$ cat src/rtl/raster_gen_pkg.sv
// raster_pkg: shared types for the raster pixel source.
// It holds the frame-sequencer state encoding and the pattern select codes.
package raster_pkg;

  // Frame sequencer states. The ST_ prefix keeps them apart from the
  // HBLANK/VBLANK parameter names.
  typedef enum logic [1:0] {
    ST_IDLE   = 2'd0,
    ST_ACTIVE = 2'd1,
    ST_HBLANK = 2'd2,
    ST_VBLANK = 2'd3
  } state_t;

  localparam logic [1:0] PAT_RAMP  = 2'd0;
  localparam logic [1:0] PAT_HGRAD = 2'd1;
  localparam logic [1:0] PAT_CHECK = 2'd2;
  localparam logic [1:0] PAT_CONST = 2'd3;

endpackage

$ cat src/rtl/raster_timing.sv
// raster_timing: frame sequencer with the h/v/blank counters.
// All outputs describe the cycle that follows the next clock edge. They come
// from the next-state logic, so the parent can register its pixel outputs and
// still show pixel (0,0) one cycle after en is sampled.
module raster_timing import raster_pkg::*; #(
  parameter int LINE_WIDTH = 640,
  parameter int LINE_COUNT = 480,
  parameter int HBLANK     = 16,
  parameter int VBLANK     = 2
) (
  input  logic                          clk,
  input  logic                          rst,
  input  logic                          en,
  output logic [$clog2(LINE_WIDTH)-1:0] h_nxt,
  output logic [$clog2(LINE_COUNT)-1:0] v_nxt,
  output logic                          act_nxt,
  output logic                          sof_nxt,
  output logic                          eol_nxt,
  output logic                          eof_nxt,
  output logic                          busy_nxt
);

  localparam int HW     = $clog2(LINE_WIDTH);
  localparam int VW     = $clog2(LINE_COUNT);
  localparam int LP     = LINE_WIDTH + HBLANK;
  localparam int VB_CYC = VBLANK * LP;
  localparam int BW     = $clog2(VB_CYC + HBLANK + 2);

  localparam logic [HW-1:0] H_LAST  = HW'(LINE_WIDTH - 1);
  localparam logic [VW-1:0] V_LAST  = VW'(LINE_COUNT - 1);
  localparam logic [BW-1:0] HB_LAST = BW'((HBLANK > 0) ? HBLANK - 1 : 0);
  localparam logic [BW-1:0] VB_LAST = BW'((VB_CYC > 0) ? VB_CYC - 1 : 0);

  state_t        state, state_n;
  logic [HW-1:0] h, h_n;
  logic [VW-1:0] v, v_n;
  logic [BW-1:0] bcnt, bcnt_n;
  logic          wrap;

  // State and counter registers; reset always lands in IDLE.
  always_ff @(posedge clk or posedge rst) begin
    if (rst) begin
      state <= ST_IDLE;
      h     <= '0;
      v     <= '0;
      bcnt  <= '0;
    end else begin
      state <= state_n;
      h     <= h_n;
      v     <= v_n;
      bcnt  <= bcnt_n;
    end
  end

  // Next-state logic. wrap marks the end of a frame, where en picks between
  // an immediate new frame and IDLE.
  always_comb begin
    state_n = state;
    h_n     = h;
    v_n     = v;
    bcnt_n  = bcnt;
    wrap    = 1'b0;
    case (state)
      ST_IDLE: begin
        if (en) begin
          state_n = ST_ACTIVE;
          h_n     = '0;
          v_n     = '0;
        end
      end
      ST_ACTIVE: begin
        if (h == H_LAST) begin
          h_n = '0;
          if (HBLANK > 0) begin
            state_n = ST_HBLANK;
            bcnt_n  = '0;
          end else if (v != V_LAST) begin
            v_n = v + 1'b1;
          end else if (VBLANK > 0) begin
            state_n = ST_VBLANK;
            bcnt_n  = '0;
          end else begin
            wrap = 1'b1;
          end
        end else begin
          h_n = h + 1'b1;
        end
      end
      ST_HBLANK: begin
        if (bcnt == HB_LAST) begin
          if (v != V_LAST) begin
            state_n = ST_ACTIVE;
            h_n     = '0;
            v_n     = v + 1'b1;
          end else if (VBLANK > 0) begin
            state_n = ST_VBLANK;
            bcnt_n  = '0;
          end else begin
            wrap = 1'b1;
          end
        end else begin
          bcnt_n = bcnt + 1'b1;
        end
      end
      default: begin
        if (bcnt == VB_LAST) wrap = 1'b1;
        else                 bcnt_n = bcnt + 1'b1;
      end
    endcase
    if (wrap) begin
      state_n = en ? ST_ACTIVE : ST_IDLE;
      h_n     = '0;
      v_n     = '0;
      bcnt_n  = '0;
    end
  end

  // Strobes for the upcoming cycle.
  always_comb begin
    h_nxt    = h_n;
    v_nxt    = v_n;
    act_nxt  = (state_n == ST_ACTIVE);
    sof_nxt  = act_nxt && (h_n == '0) && (v_n == '0);
    eol_nxt  = act_nxt && (h_n == H_LAST);
    eof_nxt  = eol_nxt && (v_n == V_LAST);
    busy_nxt = (state_n != ST_IDLE);
  end

endmodule

$ cat src/rtl/raster_gen.sv
// raster_gen: free-running raster pixel source with blanking and markers.
// It latches the pattern at frame start, computes the pixel and registers all
// outputs.
// Optional macro RASTER_GEN_BORDER_EN forces the outer frame border pixels to
// all-ones, for every pattern.
module raster_gen import raster_pkg::*; #(
  parameter int LINE_WIDTH = 640,
  parameter int LINE_COUNT = 480,
  parameter int DATA_WIDTH = 8,
  parameter int HBLANK     = 16,
  parameter int VBLANK     = 2
) (
  input  logic                  clk,
  input  logic                  rst,
  input  logic                  en,
  input  logic [1:0]            pattern,
  input  logic [DATA_WIDTH-1:0] const_val,
  output logic [DATA_WIDTH-1:0] data_out,
  output logic                  data_valid,
  output logic                  sof,
  output logic                  eol,
  output logic                  eof,
  output logic                  busy
);

  localparam int HW = $clog2(LINE_WIDTH);
  localparam int VW = $clog2(LINE_COUNT);
  localparam int PW = $clog2(LINE_WIDTH * LINE_COUNT) + 1;
  // The ramp is summed at full frame-index width, then truncated.
  localparam int RW = (PW > DATA_WIDTH) ? PW : DATA_WIDTH;

  logic [HW-1:0]         h_nxt;
  logic [VW-1:0]         v_nxt;
  logic                  act_nxt, sof_nxt, eol_nxt, eof_nxt, busy_nxt;
  logic [1:0]            pat_q, pat_eff;
  logic [DATA_WIDTH-1:0] cv_q, cv_eff, pix;
  logic                  chk_bit;

  raster_timing #(
    .LINE_WIDTH (LINE_WIDTH),
    .LINE_COUNT (LINE_COUNT),
    .HBLANK     (HBLANK),
    .VBLANK     (VBLANK)
  ) u_timing (
    .clk      (clk),
    .rst      (rst),
    .en       (en),
    .h_nxt    (h_nxt),
    .v_nxt    (v_nxt),
    .act_nxt  (act_nxt),
    .sof_nxt  (sof_nxt),
    .eol_nxt  (eol_nxt),
    .eof_nxt  (eof_nxt),
    .busy_nxt (busy_nxt)
  );

  // Pixel (0,0) is produced on the same edge that latches the pattern, so it
  // takes the live inputs. Later pixels use the latched copy.
  always_comb begin
    pat_eff = sof_nxt ? pattern   : pat_q;
    cv_eff  = sof_nxt ? const_val : cv_q;
    // Bit 3 of h and v; a counter narrower than 4 bits always reads 0 here.
    chk_bit = (|(h_nxt & HW'(8))) ^ (|(v_nxt & VW'(8)));
    case (pat_eff)
      PAT_RAMP:  pix = DATA_WIDTH'(RW'(h_nxt) + RW'(v_nxt) * RW'(LINE_WIDTH));
      PAT_HGRAD: pix = DATA_WIDTH'(h_nxt);
      PAT_CHECK: pix = chk_bit ? '1 : '0;
      default:   pix = cv_eff;
    endcase
`ifdef RASTER_GEN_BORDER_EN
    if (h_nxt == '0 || h_nxt == HW'(LINE_WIDTH - 1) ||
        v_nxt == '0 || v_nxt == VW'(LINE_COUNT - 1))
      pix = '1;
`endif
  end

  // Output and pattern-latch registers; data_out is 0 outside active pixels.
  always_ff @(posedge clk or posedge rst) begin
    if (rst) begin
      data_out   <= '0;
      data_valid <= 1'b0;
      sof        <= 1'b0;
      eol        <= 1'b0;
      eof        <= 1'b0;
      busy       <= 1'b0;
      pat_q      <= PAT_RAMP;
      cv_q       <= '0;
    end else begin
      data_out   <= act_nxt ? pix : '0;
      data_valid <= act_nxt;
      sof        <= sof_nxt;
      eol        <= eol_nxt;
      eof        <= eof_nxt;
      busy       <= busy_nxt;
      if (sof_nxt) begin
        pat_q <= pattern;
        cv_q  <= const_val;
      end
    end
  end

endmodule
$ cat config.mk
export PLATFORM = asap7
export DESIGN_NAME = raster_gen
export DESIGN_NICKNAME = d
export VERILOG_FILES = /design/src/rtl/raster_gen_pkg.sv /design/src/rtl/raster_timing.sv /design/src/rtl/raster_gen.sv
export SDC_FILE = /design/constraint.sdc
export NUM_CORES = 1
export LEC_CHECK = 0
export CAP_MARGIN = 0
export CORE_MARGIN = 2
export CORE_UTILIZATION = 60
export CORNER = TC
export CTS_BUF_LIST = BUFx16f_ASAP7_75t_R
export DETAILED_ROUTE_END_ITERATION = 7
export DONT_BUFFER_PORTS = 1
export PLACE_DENSITY_LB_ADDON = 0.05
export SLEW_MARGIN = 0
export SYNTH_ARGS = -nofsm -noshare
export SYNTH_HDL_FRONTEND = slang
export SYNTH_SLANG_ARGS = --single-unit
$ cat constraint.sdc
# times in ps, capacitances in fF
create_clock -name clk -period 630 [get_ports clk]
set_input_delay 126 -clock clk [delete_from_list [all_inputs] [get_ports clk]]
set_output_delay 126 -clock clk [all_outputs]
set_load 1 [all_outputs]
Word level (Yosys, flattened, before mapping)

Cells that the tools add are included.

Logic and storage cells: 75
Output and inout port bits: 13
Input port bits: 13
Bits in registers: 55

Bitwise gates (word level): 1
Equality and inequality tests: 15
Multiplexer cells: 31
Reductions and logical operators: 11
$mul: 1
Add/sub/neg operators: 4

Operators with widths:

| kind                                                   | count |
|---|---|
| 2-to-1 mux 11 bit                                      | 5 |
| 2-to-1 mux 10 bit                                      | 5 |
| 2-to-1 mux 9 bit                                       | 4 |
| case mux 11 bit (3 select lines)                       | 1 |
| case mux 10 bit (3 select lines)                       | 1 |
| 2-to-1 mux 8 bit                                       | 3 |
| case mux 8 bit (3 select lines)                        | 1 |
| == test 10 bit (second input constant)                 | 2 |
| case mux 9 bit (2 select lines)                        | 1 |
| 2-to-1 mux 2 bit                                       | 6 |
| adder 11 x 1 -> 11 bit (second input constant)         | 1 |
| == test 11 bit (second input constant)                 | 1 |
| == test 11 x 4 -> 1 bit (second input constant)        | 1 |
| adder 10 x 1 -> 10 bit (second input constant)         | 1 |
| logical NOT 10 bit                                     | 1 |
| adder 9 x 1 -> 9 bit (second input constant)           | 1 |
| == test 9 bit (second input constant)                  | 1 |
| logical NOT 9 bit                                      | 1 |
| multiplier 9 x 3 -> 1 bit (second input constant)      | 1 |
| inequality test 9 bit (second input constant)          | 1 |
| adder 8 bit                                            | 1 |
| inequality test 4 x 3 -> 1 bit (second input constant) | 2 |
| == test 2 x 1 -> 1 bit (second input constant)         | 3 |
| case mux 2 bit (3 select lines)                        | 1 |
| other kinds (10)                                       | 17 |

Logic depth before layout (Yosys ltp)

Gate-level depths: netlist (run 1).

Word-level depth: 12
Depth in mapped cells: 14
Gate-level depth less buffers: 11

By module

A second synthesis (run 1) with hierarchy kept.

Cells, all modules: 396
Area, all modules: 55.739 um^2

Modules (own cells, without submodules):

| module        | cells an instance | sequential area each (um^2) | instances | area each (um^2) |
|---|---|---|---|---|
| raster_timing | 297               | 12.131                      | 1         | 39.074 |
| raster_gen    | 99                | 8.719                       | 1         | 16.665 |

Least setup slack after synthesis (run 1)

OpenSTA, ideal clock, no wires.

Kind: register to register
From: register u_timing.v[0]
To: register data_out[6]
Arrival time: 489.1 ps
Period minus slack after synthesis: 497.5 ps
Data required time: 621.7 ps
Slack: 132.5 ps
Setup time: 8.3 ps
Stages on the path, launching flop included: 13
Cell sequence: DFFASRHQNx1 > OR5x1 > BUFx3 > OR5x1 > AND5x1 > OR3x1 > OA211x2 > AND4x2 > NAND2x2 > BUFx3 > NAND2x1 > OA211x2 > OA21x2

Cells in the longest elaborated chain, start to end: 12

Ends and longest elaborated chain:

| element                                                                       | RTL line            | source |
|---|---|---|
| start: declaration                                                            | raster_timing.sv:36 | `logic [VW-1:0] v, v_n;` |
| start signal: assignment                                                      | raster_timing.sv:50 | `v <= v_n;` |
| parallel branches: the longest is 11 deep, another holds adder 9 x 1 -> 9 bit | --                  |  |
| 2-to-1 mux 8 bit (*)                                                          | raster_gen.sv:89    | `data_out <= act_nxt ? pix : '0;` |
| end signal: assignment                                                        | raster_gen.sv:89    |  |
| end: declaration                                                              | raster_gen.sv:18    | `output logic [DATA_WIDTH-1:0] data_out,` |

Every way passes the cells marked *.
A chain may end at the register's enable or synchronous reset.

Final worst setup path (run 1)

From: register u_timing.v[0]
To: register data_out[5]

Same word-level chain as after synthesis.

==> results.md, run 1 <==
* Status: finished, final reports clean
* Crit Path Class: register to register
* Required @ worst endpoint at 665 ps
* First-pass GRT wire length at between 1500 and 2000 um
* Vias per inst at between 7 and 8
* Slew Viols, Final at 0
* Cell depth of the worst setup path at 11
* Gr usage total at 0.0716
* Final worst slack at 70.4 ps
* Htree depth at 2
* Core Region at 85.8 um^2
* Top_reg_cell synth: DFFASRHQNx1
* P per Cell Area at between 3000 and 4000 mW/mm^2
* Hold slack at 67.4 ps
* 1st-pass router iterations at 4
* Worst-case clock buffer depth at 2
* Fraction of registers with async set/reset at 1.00
* Fin cells at 504
* Worst Path Buf+Inv at 1
* Peak supply drop at roughly 1.9 mV
* CTS Buf Count at 5
* Fmax at 1.79 GHz
* WL/cell at 2.13 um
* Worst path slowest cell: DFFASRHQNx1
* Critical R2R Launch: u_timing.v[0]$_DFF_PP0_
* Clock Tree Root: BUFx16f
* #FFs+latches synth at 55
* Cells after Synth at 393
* Cell count of the worst reg-to-reg path at 11
* # IOs at 26
* Initial drt markers at 72
* Reg2reg end: data_out[5]$_DFF_PP0_
* Syn Area/Cell at between 0.1 and 0.15 um^2
* Fin crit share at 0.888
* Row Count at 34
* CP max FO at 26
* Post CTS Setup Buffer Count at 0
* RSZ-0062 raised after global routing: false
* Leak at 49.6 nW
* Clk sink count at 55
* Post-Route WL at 1080 um
* Element type at the critical path end: register
* Hold buffers post-CTS at 0
* Placed Area at 56.1 um^2
* Via count at 3,908
* Largest net degree at the start of global routing at 56
* Setup-failing EPs final at 0
* Most common cell in the netlist: DFFASRHQNx1
* DIE AREA at 181 um^2
* Worst-Skew Late Latency at 43 ps
* Setup WS pre-CTS at 81.1 ps
* Max transition margin at 0.218
* Cell taking the most area after synthesis: DFFASRHQNx1
* Post_cts resized at 0
* Antenna Cells at 0
* Crit path cell chain: OR5x1 > OR5x1 > AND5x1 > OR3x1 > OA211x2 > AND4x2 > NAND2x2 > BUFx3 > NAND2x1 > OA211x2 > OA21x2
* Util after Layout at 0.676
* Main area contributors after synthesis: DFFASRHQNx1 39%, OA21x2 6.1%, AO21x1 5.7%, INVx1 4.1%, NAND2x1 4.1%
* Cell family with the largest share of critical-path delay: simple AND/OR/NAND/NOR gates
* Max-cap violations at 0
* P&R area growth vs syn at 8.30%
* CP arrival at 595 ps
* Post-route setup TNS at 0 ps
* CP startpoint: u_timing.v[0]$_DFF_PP0_
* Top post-synthesis cells by count: 55 x DFFASRHQNx1, 50 x INVx1, 35 x AO21x1
* R2R setup slack at 70 ps
* Setup crit start kind: register
* Vias in the first global route at 3,426
* Post-DRT Antenna Nets at 0
* Nets@finish at 448
* Hold Crit Class: register to register
* Sequential share of the synthesized area at 0.389
* Placer Congestion at 0.596
* CP Capture Point: data_out[5]$_DFF_PP0_
* Clock transition at the registers of the reported paths at 15 ps
* Final hold vios at 0
* Worst-Margin Slew at roughly 250 ps
* IO Port Bufs at 0
* Post-layout min period at 560 ps
* Cell total after placement at 496
* Drt drc at 0
* Ratio of cells with drive above 1 in the final layout at 0.236
* Layout Skew at 3.71 ps
* Distinct cells, synth at 43
* Yosys warnings at 1
* Cell area after layout at ~58 um^2
* GRT Residual Overflow at 0
* Syn Std Cell Area at 53.6 um^2
* Die H at ~13 um
* Dpl hpwl at 813 um
* Initial Utilization at 0.624
* Slowest stage delay, CP at 84 ps
* Die width at 13.4 um
* Synth top area share at 0.389
* Tot Pwr at 0.176 mW
* CTS tree: done
* Fillers at 466
## metal layers
| layer | part of all wire | wire (um) | up-vias | track usage |
|---|---|---|---|---|
| M7 | 0 | 0 | - | 0 |
| M6 | 0 | 0 | 0 | 0 |
| M5 | 0.023 | 25 | 0 | 0.0133 |
| M4 | 0.12 | 125 | 26 | 0.0182 |
| M3 | 0.48 | 519 | 293 | 0.141 |
| M2 | 0.38 | 405 | 2162 | 0.174 |
| M1 | - | - | 1427 | - |
## worst min-delay path by stage
stage                            startpoint                 to  slack, ps  depth (start not counted)
after floorplan           cv_q[7]$_DFF_PP0_  cv_q[7]$_DFF_PP0_         67                          2
after global placement    cv_q[5]$_DFF_PP0_  cv_q[5]$_DFF_PP0_         67                          2
after detailed placement  cv_q[4]$_DFF_PP0_  cv_q[4]$_DFF_PP0_         68                          2
after CTS                 cv_q[4]$_DFF_PP0_  cv_q[4]$_DFF_PP0_         68                          2
after global routing      cv_q[4]$_DFF_PP0_  cv_q[4]$_DFF_PP0_         70                          2
final                     cv_q[4]$_DFF_PP0_  cv_q[4]$_DFF_PP0_         67                          2
## flip-flops by register name (all words and copies together) (netlist names)
signal	cells
busy	1
pat_q	2
u_timing.state	2
u_timing.bcnt	11
cv_q	8
eol	1
sof	1
data_valid	1
u_timing.v	9
eof	1
data_out	8
u_timing.h	10
## final cells by class
cell class | count | area (um^2) | share of cell area
Tap cell | 68 | 1.98 | 0.0342
Timing Repair Buffer | 1 | 0.0875 | 0.00151
Clock buffer | 5 | 1.60 | 0.0277
Sequential cell | 55 | 20.8 | 0.359
Clock inverter | 3 | 0.292 | 0.00503
Tie cell | 55 | 2.41 | 0.0415
Multi-Input combinational cell | 265 | 28.4 | 0.490
Inverter | 52 | 2.38 | 0.0410
## worst min-delay path: stages (launching register included)
cell and delay (ps):
DFFASRHQNx1 54, NAND2x1 11, OA21x2 17
## cells in the final DEF (no fill, tap or decap), drive strengths merged, types with 6 or more instances in the layout
master	n
AND3	11
AND2	13
AND5	6
AO21	36
DFFASRHQN	55
AND4	15
NOR2	22
OAI21	11
OA21	32
OR2	11
NAND2	26
OR3	15
OR5	6
OR4	10
TIEHI	55
BUF	6
OA211	15
INV	55
## kinds of logic (layout without fill, tap and decap cells)
group | Yosys count | count (layout) | share of synthesized area
AND/OR/NAND/NOR | 140 | 140 | 0.253
flip-flops | 55 | 55 | 0.389
buffers and inverters | 72 | 61 | 0.0795
XOR/XNOR | 1 | 1 | 0.00299
other | 1 | 55 | 0.000817
AO/OA/AOI/OAI | 124 | 124 | 0.274
## report_power, final
part	internal, mW	leakage (nW)	total (mW)	switching, mW
Clock	0.0579	2.92	0.0996	0.0417
Sequential	0.0721	9.56	0.0721	0
Combinational	0.0000752	37.1	0.00458	0.00447
Power figures use the tool's default switching activity.
==> run 2: changes to the inputs <==
--- a/config.mk
+++ b/config.mk
@@ -12,6 +12,7 @@
 export CTS_BUF_LIST = BUFx16f_ASAP7_75t_R
 export DETAILED_ROUTE_END_ITERATION = 7
 export DONT_BUFFER_PORTS = 1
+export GPL_TIMING_DRIVEN = 0
 export PLACE_DENSITY_LB_ADDON = 0.05
 export SLEW_MARGIN = 0
 export SYNTH_ARGS = -nofsm -noshare
==> run 2 against run 1 <==
  * Clock skew shrank 0.068 ps
  * Register-to-register slack better by 13 ps
  * Sequential power barely moved
  * Critical endpoint is now cv_q[1]$_DFF_PP0_
  * Clock-buffer cell count stayed put
  * Core utilization rose by 2.7 points
==> results.md, run 2 (synthesis results as in run 1) <==
* Crit path cell chain: OR5x1 > BUFx3 > OR5x1 > AND5x1 > OR3x1 > OA211x2 > AND4x2 > NAND2x2 > BUFx3 > BUFx2 > OA21x2
* Status: finished, final reports clean
* P&R area growth vs syn at 12.6%
* Dpl hpwl at 840 um
* Worst-Margin Slew at 113 ps
* Hold Crit Class: register to register
* Post CTS Setup Buffer Count at 0
* Vias in the first global route at 3,532
* Die H at 13.4 um
* CP arrival at 570 ps
* Clock Tree Root: BUFx16f
* WL/cell at 2.12 um
* Clk sink count at 55
* Final hold vios at 0
* Nets@finish at between 400 and 500
* Final worst slack at 83.2 ps
* CTS tree: done
* Core Region at 85.8 um^2
* Slowest stage delay, CP at around 83 ps
* Required @ worst endpoint at approximately 650 ps
* DIE AREA at 181 um^2
* Commonest cells after routing, fill and taps aside: 55 x DFFASRHQNx1, 55 x TIEHIx1, 50 x INVx1
* Layout Skew at around 3.6 ps
* Worst path slowest cell: DFFASRHQNx1
* Top flop regs: u_timing.bcnt: 11 flops, u_timing.h: 10 flops, u_timing.v: 9 flops
* Setup crit start kind: register
* CTS Buf Count at 5
* WL M4 at 136 um
* Tot Pwr at 0.174 mW
* Setup WS pre-CTS at approximately 93 ps
* Drt drc at 0
* Slew Viols, Final at 0
* Initial Utilization at 0.624
* P per Cell Area at 2880 mW/mm^2
* Placer Congestion at 0.599
* Leak at ~54 nW
* R2R setup slack at ~83 ps
* M3 WL post-DR at 551 um
* Peak supply drop at 2.12 mV
* Die width at 13.4 um
* Fmax at 1.83 GHz
* Most flop-heavy register: u_timing.bcnt
* Max-cap violations at 0
* Setup-failing EPs final at 0
* Antenna Cells at 0
* Initial drt markers at 114
* Post-route setup TNS at 0 ps
* Ratio of cells with drive above 1 in the final layout at 0.268
* Post-DRT Antenna Nets at 0
* Post-Route WL at 1110 um
* IO Port Bufs at 0
* RSZ-0062 raised after global routing: false
* Row Count at 34
* Cell family with the largest share of critical-path delay: simple AND/OR/NAND/NOR gates
* Clock transition at the registers of the reported paths at approximately 14 ps
* Crit Path Class: register to register
* 1st-pass router iterations at 4
* CP max FO at 10
* Max reg flops at 11
* Worst-case clock buffer depth at 2
* Worst-Skew Late Latency at 43 ps
* Vias per inst at about 7.7
* Via count at 4,023
* M2 WL at 386 um
* GRT Residual Overflow at 0
* Htree depth at 2
* First-pass GRT wire length at 1710 um
* Hold buffers post-CTS at 0
* Largest net degree at the start of global routing at 33
* Fillers at 437
* Post-layout min period at about 550 ps
* Element type at the critical path end: register
* Max transition margin at 0.648
* Fin crit share at 0.868
* Gr usage total at 0.0718
* # IOs at 26
* Post_cts resized at 0
* Worst Path Buf+Inv at 3
[run 2: cell types whose count changed in the layout (fill, tap and decap cells not counted)]
cell and delta:
BUFx2 +10, BUFx6f +4, BUFx3 +3, BUFx4f +2, INVx6 -2, BUFx16f +1, CKINVDCx5p33 +1, INVx1 +1
INVx2 -1, INVx3 +1
[run 2: final cells by class]
cell class | count | area, um^2 | area share
sequential | 55 | 20.8 | 0.346
buffer | 20 | 1.90 | 0.0314
timing repair buffer | 1 | 0.321 | 0.00532
clock buffer | 5 | 1.60 | 0.0266
tap | 68 | 1.98 | 0.0329
clock inverter | 3 | 0.437 | 0.00726
inverter | 52 | 2.38 | 0.0394
tie | 55 | 2.41 | 0.0399
multi-input combinational | 265 | 28.4 | 0.471
[run 2: path summary, 6_finish.rpt]
path / start / end / depth (start not counted)
max: u_timing.v[0]$_DFF_PP0_ / cv_q[1]$_DFF_PP0_ / 11
max reg2reg: u_timing.v[0]$_DFF_PP0_ / cv_q[1]$_DFF_PP0_ / 11
max in group asynchronous: rst / u_timing.bcnt[10]$_DFFE_PP0P_ / 2
min in group asynchronous: rst / u_timing.h[0]$_DFF_PP0_ / 1
min: cv_q[0]$_DFF_PP0_ / cv_q[0]$_DFF_PP0_ / 2
min reg2reg: cv_q[0]$_DFF_PP0_ / cv_q[0]$_DFF_PP0_ / 2
[run 2: routing by layer]
layer / up-vias / GRT usage / share of wire
M7: - / 0 / 0
M6: 0 / 0 / 0
M5: 0 / 0.0178 / 0.034
M4: 26 / 0.0180 / 0.12
M3: 315 / 0.149 / 0.50
M2: 2215 / 0.163 / 0.35
M1: 1467 / - / -
[run 2: power by group]
group | internal (mW) | total [mW] | switching [mW] | leakage, nW
Sequential | 0.0721 | 0.0721 | 0 | 9.56
Combinational | 0.000639 | 0.00528 | 0.00460 | 41.8
Clock | 0.0570 | 0.0963 | 0.0393 | 2.80
[run 2: through the flow]
stage | instances | hold WS, ps | cell area [um^2] | util
after floorplan | 447 | 66.6 | 55.9 | -
after global placement | 515 | 67.5 | 57.9 | 0.675
after detailed placement | 516 | 68.0 | 58.2 | 0.679
after CTS | 524 | 67.8 | 60.3 | 0.703
after global routing | 524 | 69.4 | 60.3 | 0.703
final | 524 | 67.7 | 60.3 | 0.703
[run 2: tightest hold or removal path, delay by kind of cell, from the launching register on]
| kind | cells | cell delay (ps) |
|---|---|---|
| DFF | 1 | 54 |
| AOI/OAI and AO/OA | 1 | 17 |
| and+or+nand+nor | 1 | 11 |
==> run 3: changes to the inputs <==
--- a/config.mk
+++ b/config.mk
@@ -5,6 +5,7 @@
 export SDC_FILE = /design/constraint.sdc
 export NUM_CORES = 1
 export LEC_CHECK = 0
+export ABC_AREA = 1
 export CAP_MARGIN = 0
 export CORE_MARGIN = 2
 export CORE_UTILIZATION = 60
==> run 3 against run 2 <==
  * Flip-flop and latch count did not move
  * Cell count increased by 8.6%
  * Routed wire length fell by 13%
  * Combinational power grew 1%
  * Non-clock buffer count fell by 15
  * Final area grew 4.7%
  * Clock-buffer cell count unchanged
  * Via count fell by 8.3%
  * Sequential power fell by 2%
  * Clock skew rose by 0.93 ps
  * Critical endpoint is now data_out[6]$_DFF_PP0_
==> results.md, run 3 <==
* Fraction of registers with async set/reset at 1.00
* First-pass GRT wire length at 1630 um
* Gr busiest metal: M2
* Largest net degree at the start of global routing at 30
* Max reg flops at 11
* Top flop regs: u_timing.bcnt: 11 flops, u_timing.h: 10 flops, u_timing.v: 9 flops
* Layout Skew at ~4.6 ps
* Yosys warnings at 1
* Post-route setup TNS at 0 ps
* Hold slack at 55.9 ps
* Max transition margin at 0.564
* CTS tree: done
* Status: finished, final reports clean
* Cell area after layout at approximately 63 um^2
* Commonest non-fill, non-tap cell in the layout: INVx1
* Clock Tree Root: BUFx16f
* Vias in the first global route at 3,441
* Post-Route WL at 963 um
* Clk sink count at 55
* Syn Area/Cell at 0.130 um^2
* # IOs at 26
* Sequential share of the synthesized area at 0.369
* Core Region at 90.8 um^2
* GRT M4 Usage at 0.0138
* Clock transition at the registers of the reported paths at roughly 14 ps
* Worst-case clock buffer depth at 2
* Setup WS pre-CTS at 95.2 ps
* Syn Std Cell Area at 56.5 um^2
* Setup-failing EPs final at 0
* Ratio of cells with drive above 1 in the final layout at 0.148
* Top post-synthesis cells by count: 78 x INVx1, 65 x NOR2x1, 55 x DFFASRHQNx1
* Placer Congestion at 0.565
* Fmax at about 1.9 GHz
* Grt M3 use at 0.131
* Antenna Cells at 0
* GRT Residual Overflow at 0
* Initial Utilization at 0.622
* Post-layout min period at 540 ps
* Main area contributors after synthesis: DFFASRHQNx1 37%, AOI21x1 10%, NOR2x1 10%, INVx1 6.0%, NAND2x1 6.0%
* 1st-pass router iterations at 4
* Element type at the critical path end: register
* CP arrival at 560 ps
* Hold buffers post-CTS at 0
* Required @ worst endpoint at 650 ps
* Dpl hpwl at 788 um
* M2 Usage GRT at 0.148
* Hold Crit Class: register to register
* Die H at 13.7 um
* Initial drt markers at 72
* Synth top area share at 0.369
* Final worst slack at 89.7 ps
* Row Count at 35
* Post_cts resized at 0
* Max-cap violations at 0
* #FFs+latches synth at 55
* Cell taking the most area after synthesis: DFFASRHQNx1
* Vias per inst at 6.49
* Gr usage total at 0.0636
* Top_reg_cell synth: DFFASRHQNx1
* Htree depth at 2
* Worst-Margin Slew at 140 ps
* Post-DRT Antenna Nets at 0
* Die width at 13.7 um
* Crit Path Class: register to register
* Slew Viols, Final at 0
* Leak at 53.4 nW
* CP max FO at 9
* Cells after Synth at 436
* P per Cell Area at 2730 mW/mm^2
* P&R area growth vs syn at 11.7%
* Peak supply drop at between 1.5 and 2 mV
* Drt drc at 0
* Via count at about 3,700
* Distinct cells, synth at 32
* Most flop-heavy register: u_timing.bcnt
* Commonest cells after routing, fill and taps aside: 77 x INVx1, 65 x NOR2x1, 55 x DFFASRHQNx1, 55 x TIEHIx1, 49 x AOI21x1
* Nets@finish at 511
* Setup crit start kind: register
* Final hold vios at 0
* CTS Buf Count at 5
* Post CTS Setup Buffer Count at 0
* IO Port Bufs at 0
* Placed Area at 61.3 um^2
* RSZ-0062 raised after global routing: false
* Worst-Skew Late Latency at about 43 ps
* DIE AREA at 188 um^2
* Most common cell in the netlist: INVx1
* Fin crit share at 0.858
* WL/cell at roughly 1.7 um
## run 3: cell type report
class | count | area, um^2
tie | 55 | 2.41
clock buffer | 5 | 1.60
inverter | 80 | 3.54
multi-input combinational | 295 | 31.5
clock inverter | 3 | 0.248
fill | 476 | 27.7
sequential | 55 | 20.8
tap | 70 | 2.04
buffer | 5 | 0.612
timing repair buffer | 1 | 0.321
## run 3: worst max-delay path, stage by stage (launching register included)
cell,delay [ps]
DFFASRHQNx1,75
NOR2x2,28
NAND2x2,31
NOR2x2,23
NAND2x2,25
OAI21x1,36
NAND2x1,46
AOI21x1,26
NAND3x1,27
NOR2x1,24
INVx1,20
NOR2x2,24
NAND3x1,24
NAND2x2,32
NOR2x2,34
AOI21x1,16
AOI21x1,14
## run 3: routing by layer
metal	part of all wire	routed length, um	vias up
M4	0.080	77	24
M6	0	0	0
M3	0.50	483	175
M5	0.025	24	0
M1	-	-	1451
M2	0.39	378	2040
M7	0	0	-
## run 3: power by group
group          internal [mW]  total (mW)  switching [mW]  leakage (nW)
clock network         0.0572      0.0969          0.0397          2.84
logic               0.000647     0.00534         0.00466          41.3
registers             0.0703      0.0703               0          9.35
total                  0.128       0.173          0.0444          53.4
## run 3: metrics by stage
| step | power (mW) | util | std cells |
|---|---|---|---|
| after floorplan | 0.0762 | - | 490 |
| after global placement | 0.0766 | 0.671 | 560 |
| after detailed placement | 0.0771 | 0.674 | 561 |
| after CTS | 0.174 | 0.695 | 569 |
| after global routing | 0.177 | 0.695 | 569 |
| final | 0.173 | 0.695 | 569 |
## run 3: worst paths after layout
path	startpoint	endpoint	slack, ps	cells past startpoint
min in group asynchronous	rst	sof$_DFF_PP0_	92	1
min	cv_q[7]$_DFF_PP0_	cv_q[7]$_DFF_PP0_	56	1
max reg2reg	u_timing.bcnt[0]$_DFFE_PP0P_	data_out[6]$_DFF_PP0_	90	16
min reg2reg	cv_q[7]$_DFF_PP0_	cv_q[7]$_DFF_PP0_	56	1
max	u_timing.bcnt[0]$_DFFE_PP0P_	data_out[6]$_DFF_PP0_	90	16
max in group asynchronous	rst	u_timing.v[5]$_DFF_PP0_	452	2
## run 3: logic make-up (layout without fill, tap and decap cells)
group                  Yosys count  in the layout  synth area share
buffers and inverters           85             94            0.0733
flip-flops                      55             55             0.369
AND/OR/NAND/NOR                186            186             0.339
AO/OA/AOI/OAI                  106            106             0.210
other                            1             55          0.000774
XOR/XNOR                         3              3           0.00851
